**src/rtl/access_session_ctrl.sv**
```systemverilog
// access_session_ctrl: sequences one access-control session covering login,
// permission-checked function launch, completion wait, failed-login lockout
// and idle logout. Every output is taken straight from a flop.
module access_session_ctrl #(
    parameter int MAX_FAIL       = 3,
    parameter int LOCK_CYCLES    = 16,
    parameter int TIMEOUT_CYCLES = 64
) (
    input  logic       clk,
    input  logic       reset,
    input  logic       login_req,
    input  logic [2:0] auth_code,
    input  logic       func_req,
    input  logic [2:0] func_code,
    input  logic       logout,
    input  logic       func_done,
    output logic       session_active,
    output logic       busy,
    output logic       locked,
    output logic       grant,
    output logic       deny,
    output logic       func_start,
    output logic [2:0] func_sel,
    output logic [1:0] fail_count
);

    localparam int IW = $clog2(TIMEOUT_CYCLES);
    localparam int LW = $clog2(LOCK_CYCLES);

    localparam logic [1:0] S_IDLE    = 2'd0;
    localparam logic [1:0] S_SESSION = 2'd1;
    localparam logic [1:0] S_BUSY    = 2'd2;
    localparam logic [1:0] S_LOCKED  = 2'd3;

    // Function-permission bitmap for each authentication code; zero means the code is invalid.
    function automatic logic [7:0] perm_mask(input logic [2:0] code);
        logic [7:0] m;
        case (code)
            3'd1:    m = 8'h5A;
            3'd3:    m = 8'h5E;
            3'd5:    m = 8'hFE;
            3'd6:    m = 8'h42;
            default: m = 8'h00;
        endcase
        return m;
    endfunction

    logic [1:0]    r_state;
    logic [2:0]    r_auth;
    logic [1:0]    r_fail_count;
    logic [2:0]    r_func_sel;
    logic [IW-1:0] r_idle_cnt;
    logic [LW-1:0] r_lock_cnt;
    logic          r_logout_pend;
    logic          r_session_active;
    logic          r_busy;
    logic          r_locked;
    logic          r_grant;
    logic          r_deny;
    logic          r_func_start;

    logic [1:0]    w_state_n;
    logic [2:0]    w_auth_n;
    logic [1:0]    w_fail_n;
    logic [2:0]    w_sel_n;
    logic [IW-1:0] w_idle_n;
    logic [LW-1:0] w_lock_n;
    logic          w_pend_n;
    logic          w_grant_n;
    logic          w_deny_n;
    logic          w_start_n;
    logic [7:0]    w_mask;
    logic [1:0]    w_fail_inc;

    assign w_mask     = perm_mask(r_auth);
    assign w_fail_inc = r_fail_count + 2'd1;

    // Next-state and next-output decode for the session sequencer.
    always_comb begin
        w_state_n = r_state;
        w_auth_n  = r_auth;
        w_fail_n  = r_fail_count;
        w_sel_n   = r_func_sel;
        w_idle_n  = r_idle_cnt;
        w_lock_n  = r_lock_cnt;
        w_pend_n  = r_logout_pend;
        w_grant_n = 1'b0;
        w_deny_n  = 1'b0;
        w_start_n = 1'b0;
        case (r_state)
            S_IDLE: begin
                w_idle_n = '0;
                w_lock_n = '0;
                w_pend_n = 1'b0;
                // func_req and logout are meaningless without a session.
                if (login_req) begin
                    if (perm_mask(auth_code) != 8'h00) begin
                        w_grant_n = 1'b1;
                        w_auth_n  = auth_code;
                        w_fail_n  = 2'd0;
                        w_state_n = S_SESSION;
                    end else begin
                        w_deny_n = 1'b1;
                        w_fail_n = w_fail_inc;
                        if (w_fail_inc == 2'(MAX_FAIL)) begin
                            w_state_n = S_LOCKED;
                        end else begin
                            w_state_n = S_IDLE;
                        end
                    end
                end else begin
                    w_state_n = S_IDLE;
                end
            end
            S_SESSION: begin
                if (logout) begin
                    w_state_n = S_IDLE;
                    w_auth_n  = 3'd0;
                    w_idle_n  = '0;
                end else if (func_req) begin
                    w_idle_n = '0;
                    if (w_mask[func_code]) begin
                        w_grant_n = 1'b1;
                        w_start_n = 1'b1;
                        w_sel_n   = func_code;
                        w_pend_n  = 1'b0;
                        w_state_n = S_BUSY;
                    end else begin
                        w_deny_n = 1'b1;
                    end
                end else if (login_req) begin
                    // A second login inside a session is not processed but still counts as activity.
                    w_idle_n = '0;
                end else if (r_idle_cnt == IW'(TIMEOUT_CYCLES - 1)) begin
                    w_state_n = S_IDLE;
                    w_auth_n  = 3'd0;
                    w_idle_n  = '0;
                end else begin
                    w_idle_n = r_idle_cnt + IW'(1);
                end
            end
            S_BUSY: begin
                if (func_req) begin
                    w_deny_n = 1'b1;
                end else begin
                    w_deny_n = 1'b0;
                end
                if (func_done) begin
                    w_pend_n = 1'b0;
                    w_idle_n = '0;
                    if (r_logout_pend || logout) begin
                        w_state_n = S_IDLE;
                        w_auth_n  = 3'd0;
                    end else begin
                        w_state_n = S_SESSION;
                    end
                end else if (logout) begin
                    w_pend_n = 1'b1;
                end else begin
                    w_pend_n = r_logout_pend;
                end
            end
            S_LOCKED: begin
                if (login_req) begin
                    w_deny_n = 1'b1;
                end else begin
                    w_deny_n = 1'b0;
                end
                if (r_lock_cnt == LW'(LOCK_CYCLES - 1)) begin
                    w_state_n = S_IDLE;
                    w_fail_n  = 2'd0;
                    w_lock_n  = '0;
                end else begin
                    w_lock_n = r_lock_cnt + LW'(1);
                end
            end
            default: begin
                w_state_n = S_IDLE;
            end
        endcase
    end

    // State, context and registered-output update; reset aborts everything silently.
    always_ff @(posedge clk) begin
        if (reset) begin
            r_state          <= S_IDLE;
            r_auth           <= 3'd0;
            r_fail_count     <= 2'd0;
            r_func_sel       <= 3'd0;
            r_idle_cnt       <= '0;
            r_lock_cnt       <= '0;
            r_logout_pend    <= 1'b0;
            r_session_active <= 1'b0;
            r_busy           <= 1'b0;
            r_locked         <= 1'b0;
            r_grant          <= 1'b0;
            r_deny           <= 1'b0;
            r_func_start     <= 1'b0;
        end else begin
            r_state          <= w_state_n;
            r_auth           <= w_auth_n;
            r_fail_count     <= w_fail_n;
            r_func_sel       <= w_sel_n;
            r_idle_cnt       <= w_idle_n;
            r_lock_cnt       <= w_lock_n;
            r_logout_pend    <= w_pend_n;
            r_session_active <= (w_state_n == S_SESSION) || (w_state_n == S_BUSY);
            r_busy           <= (w_state_n == S_BUSY);
            r_locked         <= (w_state_n == S_LOCKED);
            r_grant          <= w_grant_n;
            r_deny           <= w_deny_n;
            r_func_start     <= w_start_n;
        end
    end

    assign session_active = r_session_active;
    assign busy           = r_busy;
    assign locked         = r_locked;
    assign grant          = r_grant;
    assign deny           = r_deny;
    assign func_start     = r_func_start;
    assign func_sel       = r_func_sel;
    assign fail_count     = r_fail_count;

endmodule

```
**config.mk**
```make
export PLATFORM = ihp-sg13g2
export DESIGN_NAME = access_session_ctrl
export DESIGN_NICKNAME = d
export VERILOG_FILES = /design/src/rtl/access_session_ctrl.sv
export SDC_FILE = /design/constraint.sdc
export NUM_CORES = 1
export LEC_CHECK = 0
export ABC_AREA = 0
export ABC_CLOCK_PERIOD_IN_PS = 2900
export BUFFER_PORTS_ARGS = -buffer_cell sg13g2_buf_2
export CAP_MARGIN = 30
export CORE_ASPECT_RATIO = 1.1
export CORE_MARGIN = 22
export CORE_UTILIZATION = 34
export CTS_CLUSTER_DIAMETER = 40
export CTS_CLUSTER_SIZE = 7
export DETAILED_ROUTE_END_ITERATION = 12
export HOLD_SLACK_MARGIN = 0.12
export PLACE_DENSITY = 0.63
export SKIP_LAST_GASP = 1
export SLEW_MARGIN = 20
export SYNTH_ARGS = -nofsm -noshare
export SYNTH_HDL_FRONTEND = slang
export SYNTH_SLANG_ARGS = --single-unit
```
**constraint.sdc**
```tcl
create_clock -name clk -period 2.9 [get_ports clk]
set_input_delay 0.435 -clock clk [delete_from_list [all_inputs] [get_ports clk]]
set_output_delay 0.435 -clock clk [all_outputs]
set_load 0.1 [all_outputs]
```
==> out/qor.csv, run 1 <==
stage;metric;value;unit
status;status;complete, no violations;
routing;post-DR wirelength/cell;19.60;um
synthesis;syn_area_per_cell;15.00;sq um
finish;# diodes;0;
sta;RSZ-0062 raised after global routing;no;
critical_path;R2R cell count;7;
synthesis;unique cell type count in the Yosys netlist;26;
clock_tree;CTS root buf;buf_4;
sta;pins over their fanout limit;0;
critical_path;setup slack, reg-to-reg;1.61;ns
synthesis;post-synthesis cell area;2700;sq um
synthesis;Gate Count Post-Synth;180;
min_path;Hold Path End;func_sel[0];
clock_tree;TritonCTS clock tree;built;
power;Max VDD drop;1.639;mV
critical_path;CP Launch Type;input pin;
routing;ANT nets after route;0;
min_path;WHS Path Cells;2;
die;Initial Util;35.23;%
synthesis;most common library cells after synthesis;dfrbpq_1 (27), a21oi_1 (21), nand2_1 (19);
clock_tree;cts bufs inserted;5;
global_routing;pin count of the biggest net entering global routing;9;
finish;register area;1323;sq um
power;pwr dens;230.9;nW/um^2
critical_path;Data required, critical path;2.98;ns
finish;layout cell share with drive strength beyond 1;12.34;%
die;die width;129.0;um
power;Lkg Pwr;285.3;nW
placed_design;placed cells;229;
die;Die Span Y;137.5;um
sta;clk_skew;0.007891;ns
run;maxcap violations;0;
routing;TritonRoute pass-1 iters;4;
routing;Vias/cell;5.417;
sta;worst setup margin;1.463;ns
sta;Slew Viols, Final;0;
sta;Final min period;1.437;ns
clock_tree;clock buffer depth;2;
clock_tree;post-CTS setup buffer count;0;
finish;area of the multi-input gates;1265;sq um
routing;WL Metal2;2.451;mm
die;tapcell count;0;
placed_design;I/O Buffers;22;
routing;Routed WL;4.605;mm
finish;final net count;248;
global_routing;global route total overflow;0;
global_routing;All-Layer GR Usage;3.837;%
sta;Slew headroom;84.50;%
synthesis;Ys Warns;1;
die;core box area;7664;sq um
routing;initial DRC count;23;
routing;via count;1273;
placed_design;Routability Congestion;0.4697;
global_routing;antenna violations before repair;0;
finish;non-filler cells, final;235;
critical_path;Worst setup EP type;flop;
min_path;Hold Crit Start;func_sel[0];
critical_path;kind of critical path;in2reg;
critical_path;Worst EP arrival;1.51;ns
synthesis;post-synth top area share;48.99;%
sta;fin crit share;49.55;%
synthesis;most frequently used flop master after synthesis;dfrbpq_1;
min_path;Hold/Removal Path Class;reg2reg;
sta;FMAX;695.9;MHz
placed_design;detailed-placement wirelength estimate;3.653;mm
global_routing;global-route wire length before repair;7.574;mm
synthesis;leading cell types by total area after synthesis;dfrbpq_1 (49%), a21oi_1 (7.1%), nand2_1 (5.1%);
finish;fillers;507;
synthesis;FF+latch count, synth;27;
sta;worst-margin pin slew;0.3885;ns
sta;final setup vio count;0;
synthesis;Yosys top cell by area;dfrbpq_1;
clock_tree;H-tree depth;2;
finish;Layout area overhead;17.47;%
critical_path;crit path max fanout;7;
sta;Final Hold Fails;0;
clock_tree;Hold Buf Count CTS;0;
clock_tree;Clock Pin Slew Worst Setup and Hold Paths;0.05;ns
synthesis;most numerous cell in the Yosys netlist;dfrbpq_1;
critical_path;worst flop-to-flop path endpoint;session_active;
placed_design;Place WS;1.250;ns
die;I/O Pins;23;
clock_tree;Clock Sinks;27;
clock_tree;Clock Latency Late Sink;0.20;ns
critical_path;reg2reg start;r_state[0];
routing;routed wl Metal4;113;um
global_routing;number of global-route vias before repair;1308;
routing;Metal3 wire len;2.040;mm
clock_tree;post_cts resized;0;
synthesis;sequential area share after synthesis;48.99;%
die;Site Rows;24;
routing;DRC Markers;0;
sta;setup_tns;0;ns
die;total die area;17730;sq um
worst max-delay path by stage:
stage	startpoint	end	slack, ns	depth (start not counted)
after floorplan	auth_code[1]	r_auth[1]	1.59	6
after global placement	auth_code[1]	r_auth[2]	1.26	7
after detailed placement	auth_code[1]	r_auth[0]	1.25	7
after CTS	auth_code[1]	r_auth[0]	1.46	7
after global routing	auth_code[1]	r_auth[0]	1.31	7
final	auth_code[1]	r_auth[2]	1.46	7
power breakdown:
part | switching, W | internal, W
clock | 0.0000774 | 0.0000649
sequential | 0.00000485 | 0.000514
combinational | 0.0000476 | 0.0000234
per-stage QoR:
step | cell area (sq um) | power (W) | utilization (%) | hold slack [ns]
4_1_cts | 3172 | 0.0007400 | 41.38 | 0.3129
6_report | 3172 | 0.0007322 | 41.38 | 0.3077
5_1_grt | 3172 | 0.0007623 | 41.38 | 0.3523
3_5_place_dp | 3094 | 0.0005967 | 40.36 | 0.2974
2_1_floorplan | 2889 | 0.0005756 | - | 0.2735
3_3_place_gp | 3094 | 0.0005965 | 40.36 | 0.2939
area by class of cell:
type	instances	area share [%]
Sequential cell	27	41.70
Timing Repair Buffer	29	7.895
Clock inverter	1	0.1716
Clock buffer	5	2.288
Tie cell	27	6.178
Inverter	11	1.888
Multi-Input combinational cell	135	39.87
cells in the final DEF, fill, tap and decap left out, drive strengths merged, types with 11 or more instances in the layout:
cell / instances
dfrbpq: 27
a21oi: 22
nand2: 20
tiehi: 27
nand3: 14
nor2: 13
buf: 34
nand2b: 11
inv: 12
and2: 11
registers in the layout, indices dropped and copies added (netlist names):
signal          count
busy                1
deny                1
fail_count          2
func_sel            3
func_start          1
grant               1
locked              1
r_auth              3
r_idle_cnt          6
r_lock_cnt          4
r_logout_pend       1
r_state             2
session_active      1
kinds of logic (layout without fill, tap and decap cells):
kind of cell,after synthesis,after routing,synth area share [%]
simple gates,90,90,28.76
compound gates,36,36,13.10
flops,27,27,48.99
buf+inv,17,46,3.898
xor+xnor,8,8,4.301
other cells,1,27,0.2688
mux,1,1,0.6721
metal layers:
layer / vias up / track usage [%] / share of wire [%]
Metal5: - / 0 / 0
Metal4: 0 / 0.1033 / 2.5
Metal3: 12 / 5.961 / 44
Metal2: 545 / 9.657 / 53
Metal1: 716 / - / -
critical path: stages:
cell	delay (ns)
buf_2	0.06
nand2_2	0.05
xnor2_1	0.26
nand2_1	0.11
a221oi_1	0.35
nand3_1	0.15
a21oi_1	0.09
Power figures use the tool's default switching activity.
==> run 2: changes to the inputs <==
- ABC_CLOCK_PERIOD_IN_PS: 2900 -> 1180
- PLACE_DENSITY: 0.63 -> 0.65
- clock period: 2.9 -> 1.18 ns (I/O delays scaled with it)
==> run 2 against run 1 <==
Net effect:
- hold slack got worse by 0.15 ns
- non-clock buffer count rose by 19
- clock power up 140%
- largest cell class unchanged
- cell count increased by 8.1%
- critical path depth is 1 higher
- combinational power increased to 2.7 times the previous value
- die area stayed put
- largest power group unchanged
- critical path type is now reg2reg
- clock skew down 0.0017 ns
- power increased by 150%
- highest routed layer unchanged
==> out/qor.csv, run 2 (same netlist as run 1, synthesis figures left out) <==
stage;metric;value;unit;change
power;Max VDD drop;4.528;mV;was 1.639 mV
routing;initial DRC count;46;;was 23
die;Die Span Y;137.5;um;unchanged
finish;commonest non-fill, non-tap cells in the layout;tiehi (27), buf_2 (27), dfrbpq_1 (23);;was dfrbpq_1 (27), tiehi (27), buf_2 (22)
finish;non-filler cells, final;254;;was 235
sta;Slew Viols, Final;0;;unchanged
global_routing;pin count of the biggest net entering global routing;9;;unchanged
routing;post-DR wirelength/cell;19.20;um;was 19.60 um
clock_tree;H-tree depth;2;;unchanged
sta;Final min period;1.118;ns;
sta;fin crit share;94.77;%;
sta;setup_tns;0;ns;unchanged
power;Overall Power;0.001810;W;was 0.0007322 W
finish;Reg with most FFs;r_idle_cnt;;unchanged
routing;TritonRoute pass-1 iters;4;;unchanged
placed_design;Place WS;-0.002204;ns;was 1.250 ns
finish;largest registers;r_idle_cnt x6, r_lock_cnt x4;;unchanged
die;Site Rows;24;;unchanged
clock_tree;Hold Buf Count CTS;0;;unchanged
critical_path;setup slack, reg-to-reg;0.06;ns;was 1.61 ns
placed_design;detailed-placement wirelength estimate;3.970;mm;was 3.653 mm
finish;Layout area overhead;24.13;%;was 17.47%
critical_path;Data required, critical path;1.25;ns;was 2.98 ns
global_routing;number of global-route vias before repair;1359;;was 1308
placed_design;Routability Congestion;0.4610;;was 0.4697
sta;clk_skew;0.006240;ns;was 0.007891 ns
routing;via count;1374;;was 1273
global_routing;All-Layer GR Usage;4.043;%;was 3.837%
routing;ANT nets after route;0;;unchanged
clock_tree;cts bufs inserted;5;;unchanged
sta;Final Hold Fails;0;;unchanged
status;status;complete, no violations;;unchanged
die;Initial Util;35.23;%;unchanged
global_routing;global route total overflow;0;;unchanged
routing;DRC Markers;0;;unchanged
die;total die area;17730;sq um;unchanged
clock_tree;Clock Pin Slew Worst Setup and Hold Paths;0.05;ns;about the same
critical_path;Worst setup EP type;flop;;unchanged
sta;hold_ws;0.1621;ns;was 0.3077 ns
critical_path;kind of critical path;reg2reg;;was in2reg
critical_path;R2R cell count;8;;was 7
clock_tree;CTS root buf;buf_4;;unchanged
run;maxcap violations;0;;unchanged
power;pwr dens;540.1;nW/um^2;was 230.9 nW/um^2
sta;Slew headroom;91.25;%;was 84.50%
critical_path;reg2reg start;r_auth[1];;was r_state[0]
routing;Vias/cell;5.409;;was 5.417
critical_path;CP Launch Type;flop;;was input pin
placed_design;I/O Buffers;22;;unchanged
finish;# diodes;0;;unchanged
die;I/O Pins;23;;unchanged
die;die width;129.0;um;unchanged
finish;layout cell share with drive strength beyond 1;16.54;%;was 12.34%
finish;max reg flops;6;;unchanged
sta;FMAX;894.2;MHz;
clock_tree;TritonCTS clock tree;built;;unchanged
routing;Routed WL;4.876;mm;was 4.605 mm
critical_path;worst flop-to-flop path endpoint;session_active;;unchanged
clock_tree;Clock Latency Late Sink;0.20;ns;about the same
placed_design;placed cells;245;;was 229
die;tapcell count;0;;unchanged
sta;worst setup margin;0.06167;ns;was 1.463 ns
clock_tree;Clock Sinks;27;;unchanged
die;core box area;7664;sq um;unchanged
critical_path;Worst EP arrival;1.19;ns;was 1.51 ns
sta;pins over their fanout limit;0;;unchanged
critical_path;Critical Path Start;r_auth[1];;was auth_code[1]
power;Lkg Pwr;277.5;nW;was 285.3 nW
clock_tree;clock buffer depth;2;;unchanged
critical_path;Worst Setup EP;session_active;;was r_auth[2]
min_path;Hold/Removal Path Class;in2reg;;was reg2reg
sta;final setup vio count;0;;unchanged
finish;final net count;267;;was 248
global_routing;antenna violations before repair;0;;unchanged
sta;RSZ-0062 raised after global routing;yes;;was no
critical_path;crit path max fanout;4;;was 7
sta;worst-margin pin slew;0.2194;ns;was 0.3885 ns
global_routing;global-route wire length before repair;8.006;mm;was 7.574 mm
-- run 2: layout make-up --
cell class,instances,area [sq um]
Timing Repair Buffer,48,397.4
Clock inverter,1,5.443
Multi-Input combinational cell,135,1290
Inverter,11,59.88
Fill cell,497,4313
Tie cell,27,196.0
Clock buffer,5,72.58
Sequential cell,27,1330
-- run 2: how the worst min path moves through the flow --
| stage | from | to | slack (ns) | cells past startpoint |
|---|---|---|---|---|
| finish | reset | r_lock_cnt[3] | 0.16 | 2 |
| global route | reset | fail_count[0] | 0.15 | 2 |
| CTS | reset | fail_count[0] | 0.16 | 2 |
| detailed placement | r_logout_pend | r_logout_pend | 0.29 | 2 |
| global placement | func_sel[0] | func_sel[0] | 0.29 | 2 |
| floorplan | r_logout_pend | r_logout_pend | 0.27 | 2 |
-- run 2: per-stage QoR --
| step | utilization (%) | instance area, sq um |
|---|---|---|
| after floorplan | - | 2889 |
| after global placement | 41.93 | 3213 |
| after detailed placement | 41.93 | 3213 |
| after CTS | 42.95 | 3291 |
| after global routing | 43.73 | 3351 |
| final | 43.73 | 3351 |
-- run 2: power breakdown --
part           switching [W]  internal (W)  total, W
registers          0.0000108       0.00126   0.00127
clock network       0.000185      0.000159  0.000345
logic               0.000124     0.0000663  0.000190
-- run 2: critical path: stages, from the launching register on --
cell      delay (ns)
dfrbpq_1        0.21
nand2b_1        0.10
nor2_1          0.05
a221oi_1        0.17
buf_2           0.13
a21oi_2         0.06
buf_2           0.10
o21ai_1         0.12
o21ai_1         0.07
-- run 2: metal layers --
metal   vias up  GRT usage [%]  wire length, um
Metal1      757              -                -
Metal2      589          10.82             2761
Metal3       28          5.858             1933
Metal4        0              0              181
Metal5        -              0                0
-- run 2: timing repair --
item	4_1_cts	5_1_grt
setup buffers	0	3
gates resized for setup	0	10
setup endpoints to repair	0	14
==> run 3: changes to the inputs <==
- BUFFER_PORTS_ARGS: -buffer_cell sg13g2_buf_2 -> default
- DONT_BUFFER_PORTS: default -> 1
- PLACE_DENSITY: 0.65 -> 0.62
==> run 3 against run 2 <==
Net effect:
- cell count decreased by 11%
- routed wire length decreased by 0.55%
- critical path depth unchanged
- sequential cell count unchanged
- register-to-register slack improved by 0.02 ns
- hold slack got worse by 0.14 ns
- global-route usage decreased by 0.17 points
- non-clock buffer count decreased by 27
- utilization decreased by 2.5 points
==> out/qor.csv, run 3 (same netlist as run 1, synthesis figures left out) <==
stage;metric;value;unit;change
die;core box area;7664;sq um;unchanged
placed_design;Routability Congestion;0.4664;;was 0.4610
sta;Final min period;1.103;ns;was 1.118 ns
run;maxcap violations;0;;unchanged
clock_tree;clock buffer depth;2;;unchanged
die;I/O Pins;23;;unchanged
placed_design;detailed-placement wirelength estimate;3.770;mm;was 3.970 mm
power;Max VDD drop;2.773;mV;was 4.528 mV
clock_tree;H-tree depth;2;;unchanged
critical_path;most used cell along the critical path;nand2b_1;;
routing;Vias/cell;5.599;;was 5.409
global_routing;antenna violations before repair;0;;unchanged
finish;commonest non-fill, non-tap cell in the layout;tiehi;;
critical_path;crit path max fanout;6;;was 4
die;die width;129.0;um;unchanged
routing;post-DR wirelength/cell;21.36;um;was 19.20 um
sta;clk_skew;0.006041;ns;was 0.006240 ns
die;Die Span Y;137.5;um;unchanged
die;total die area;17730;sq um;unchanged
min_path;Hold/Removal Path Class;in2reg;;unchanged
status;status;complete, no violations;;unchanged
sta;RSZ-0062 raised after global routing;yes;;unchanged
global_routing;global-route wire length before repair;7.624;mm;was 8.006 mm
finish;area of the multi-input gates;1305;sq um;was 1290 sq um
routing;ANT nets after route;0;;unchanged
sta;pins over their fanout limit;0;;unchanged
finish;Layout area overhead;17.00;%;was 24.13%
global_routing;global route total overflow;0;;unchanged
critical_path;CP max stage delay;0.20;ns;was 0.21 ns
finish;commonest non-fill, non-tap cells in the layout;tiehi (27), dfrbpq_1 (22), a21oi_1 (21);;was tiehi (27), buf_2 (27), dfrbpq_1 (23)
finish;# diodes;0;;unchanged
sta;worst-margin pin slew;0.4321;ns;was 0.2194 ns
sta;Final Hold Fails;0;;unchanged
finish;non-filler cells, final;227;;was 254
power;Lkg Pwr;289.5;nW;was 277.5 nW
clock_tree;Clock Latency Late Sink;0.20;ns;about the same
critical_path;CP Launch Type;flop;;unchanged
routing;initial DRC count;54;;was 46
die;Site Rows;24;;unchanged
finish;final net count;240;;was 267
routing;via count;1271;;was 1374
global_routing;pin count of the biggest net entering global routing;21;;was 9
critical_path;Worst EP arrival;1.19;ns;about the same
placed_design;placed cells;217;;was 245
critical_path;Worst setup EP type;flop;;unchanged
finish;largest registers;r_idle_cnt x6, r_lock_cnt x4;;unchanged
routing;Routed WL;4.849;mm;was 4.876 mm
sta;FMAX;906.6;MHz;was 894.2 MHz
global_routing;All-Layer GR Usage;3.877;%;was 4.043%
sta;Slew Viols, Final;0;;unchanged
critical_path;kind of critical path;reg2reg;;unchanged
routing;TritonRoute pass-1 iters;4;;unchanged
sta;fin crit share;93.47;%;was 94.77%
finish;max reg flops;6;;unchanged
die;Initial Util;35.23;%;unchanged
finish;fillers;498;;was 497
clock_tree;TritonCTS clock tree;built;;unchanged
finish;Reg with most FFs;r_idle_cnt;;unchanged
placed_design;I/O Buffers;0;;was 22
clock_tree;Clock Sinks;27;;unchanged
critical_path;Slowest cell on crit path;dfrbpq_2;;was dfrbpq_1
sta;hold_ws;0.02518;ns;was 0.1621 ns
sta;Slew headroom;82.77;%;was 91.25%
sta;final setup vio count;0;;unchanged
power;pwr dens;565.1;nW/um^2;was 540.1 nW/um^2
finish;register area;1332;sq um;was 1330 sq um
routing;DRC Markers;0;;unchanged
global_routing;number of global-route vias before repair;1270;;was 1359
clock_tree;cts bufs inserted;5;;unchanged
critical_path;Data required, critical path;1.27;ns;was 1.25 ns
die;tapcell count;0;;unchanged
critical_path;worst path cell trace;nand2b_1 > nor4_2 > a221oi_1 > buf_2 > a21oi_2 > buf_8 > nand2b_1 > a21oi_1;;was nand2b_1 > nor2_1 > a221oi_1 > buf_2 > a21oi_2 > buf_2 > o21ai_1 > o21ai_1
finish;layout cell share with drive strength beyond 1;13.22;%;was 16.54%
sta;setup_tns;0;ns;unchanged
clock_tree;Clock Pin Slew Worst Setup and Hold Paths;0.05;ns;about the same
clock_tree;CTS root buf;buf_4;;unchanged
run 3: changes by cell type in the layout (fill, tap and decap cells not counted), moves of 2 or more:
cell / before / now
buf_2: 27 / 11
buf_1: 21 / 9
a21oi_1: 19 / 21
a21oi_2: 3 / 1
run 3: cell type report:
| cell class | count | share of cell area (%) |
|---|---|---|
| clock buffers | 5 | 2.298 |
| clock inverters | 1 | 0.1723 |
| inverters | 11 | 1.895 |
| multi-input cells | 135 | 41.30 |
| flip-flops and latches | 27 | 42.16 |
| tie cells | 27 | 6.203 |
| repair buffers | 21 | 5.974 |
run 3: final timing paths:
check / from / endpoint / slack [ns] / depth (start not counted)
worst max register to register: r_auth[0] / func_sel[0] / 0.08 / 8
worst min-delay path: reset / fail_count[1] / 0.03 / 1
worst max-delay path: r_auth[0] / func_sel[0] / 0.08 / 8
worst min register to register: r_logout_pend / r_logout_pend / 0.30 / 2
run 3: worst max-delay path: cells and delay by family, from the launching register on:
family / cells / cell delay, ns
AND/OR/NAND/NOR: 3 / 0.33
AO/OA/AOI/OAI: 3 / 0.25
buffers and inverters: 2 / 0.22
flip-flops: 1 / 0.20
run 3: timing repair:
item	in CTS	in global routing
endpoints found under the hold margin	18	18
gates resized for setup	1	12
cloned	0	0
setup buffers	0	4
endpoints found under the setup margin	3	18
pin swaps	2	7
run 3: routing by layer:
metal,track usage [%],vias up,wire length [um]
Metal5,0,-,0
Metal1,-,699,-
Metal4,0,0,107
Metal3,6.064,22,2083
Metal2,9.812,550,2658
run 3: through the flow:
step / power [W] / utilization, % / worst slack, ns / cell area (sq um)
after global routing: 0.001843 / 41.22 / -0.02262 / 3159
after detailed placement: 0.001438 / 39.09 / -0.01449 / 2996
after floorplan: 0.001414 / - / 0.1267 / 2889
after global placement: 0.001437 / 39.09 / -0.01101 / 2996
final: 0.001785 / 41.22 / 0.07701 / 3159
after CTS: 0.001792 / 40.25 / -0.001651 / 3084
run 3: report_power, final:
| part | internal (W) | total, W | switching, W |
|---|---|---|---|
| logic | 0.0000522 | 0.000131 | 0.0000783 |
| clock network | 0.000159 | 0.000355 | 0.000195 |
| registers | 0.00126 | 0.00130 | 0.0000353 |
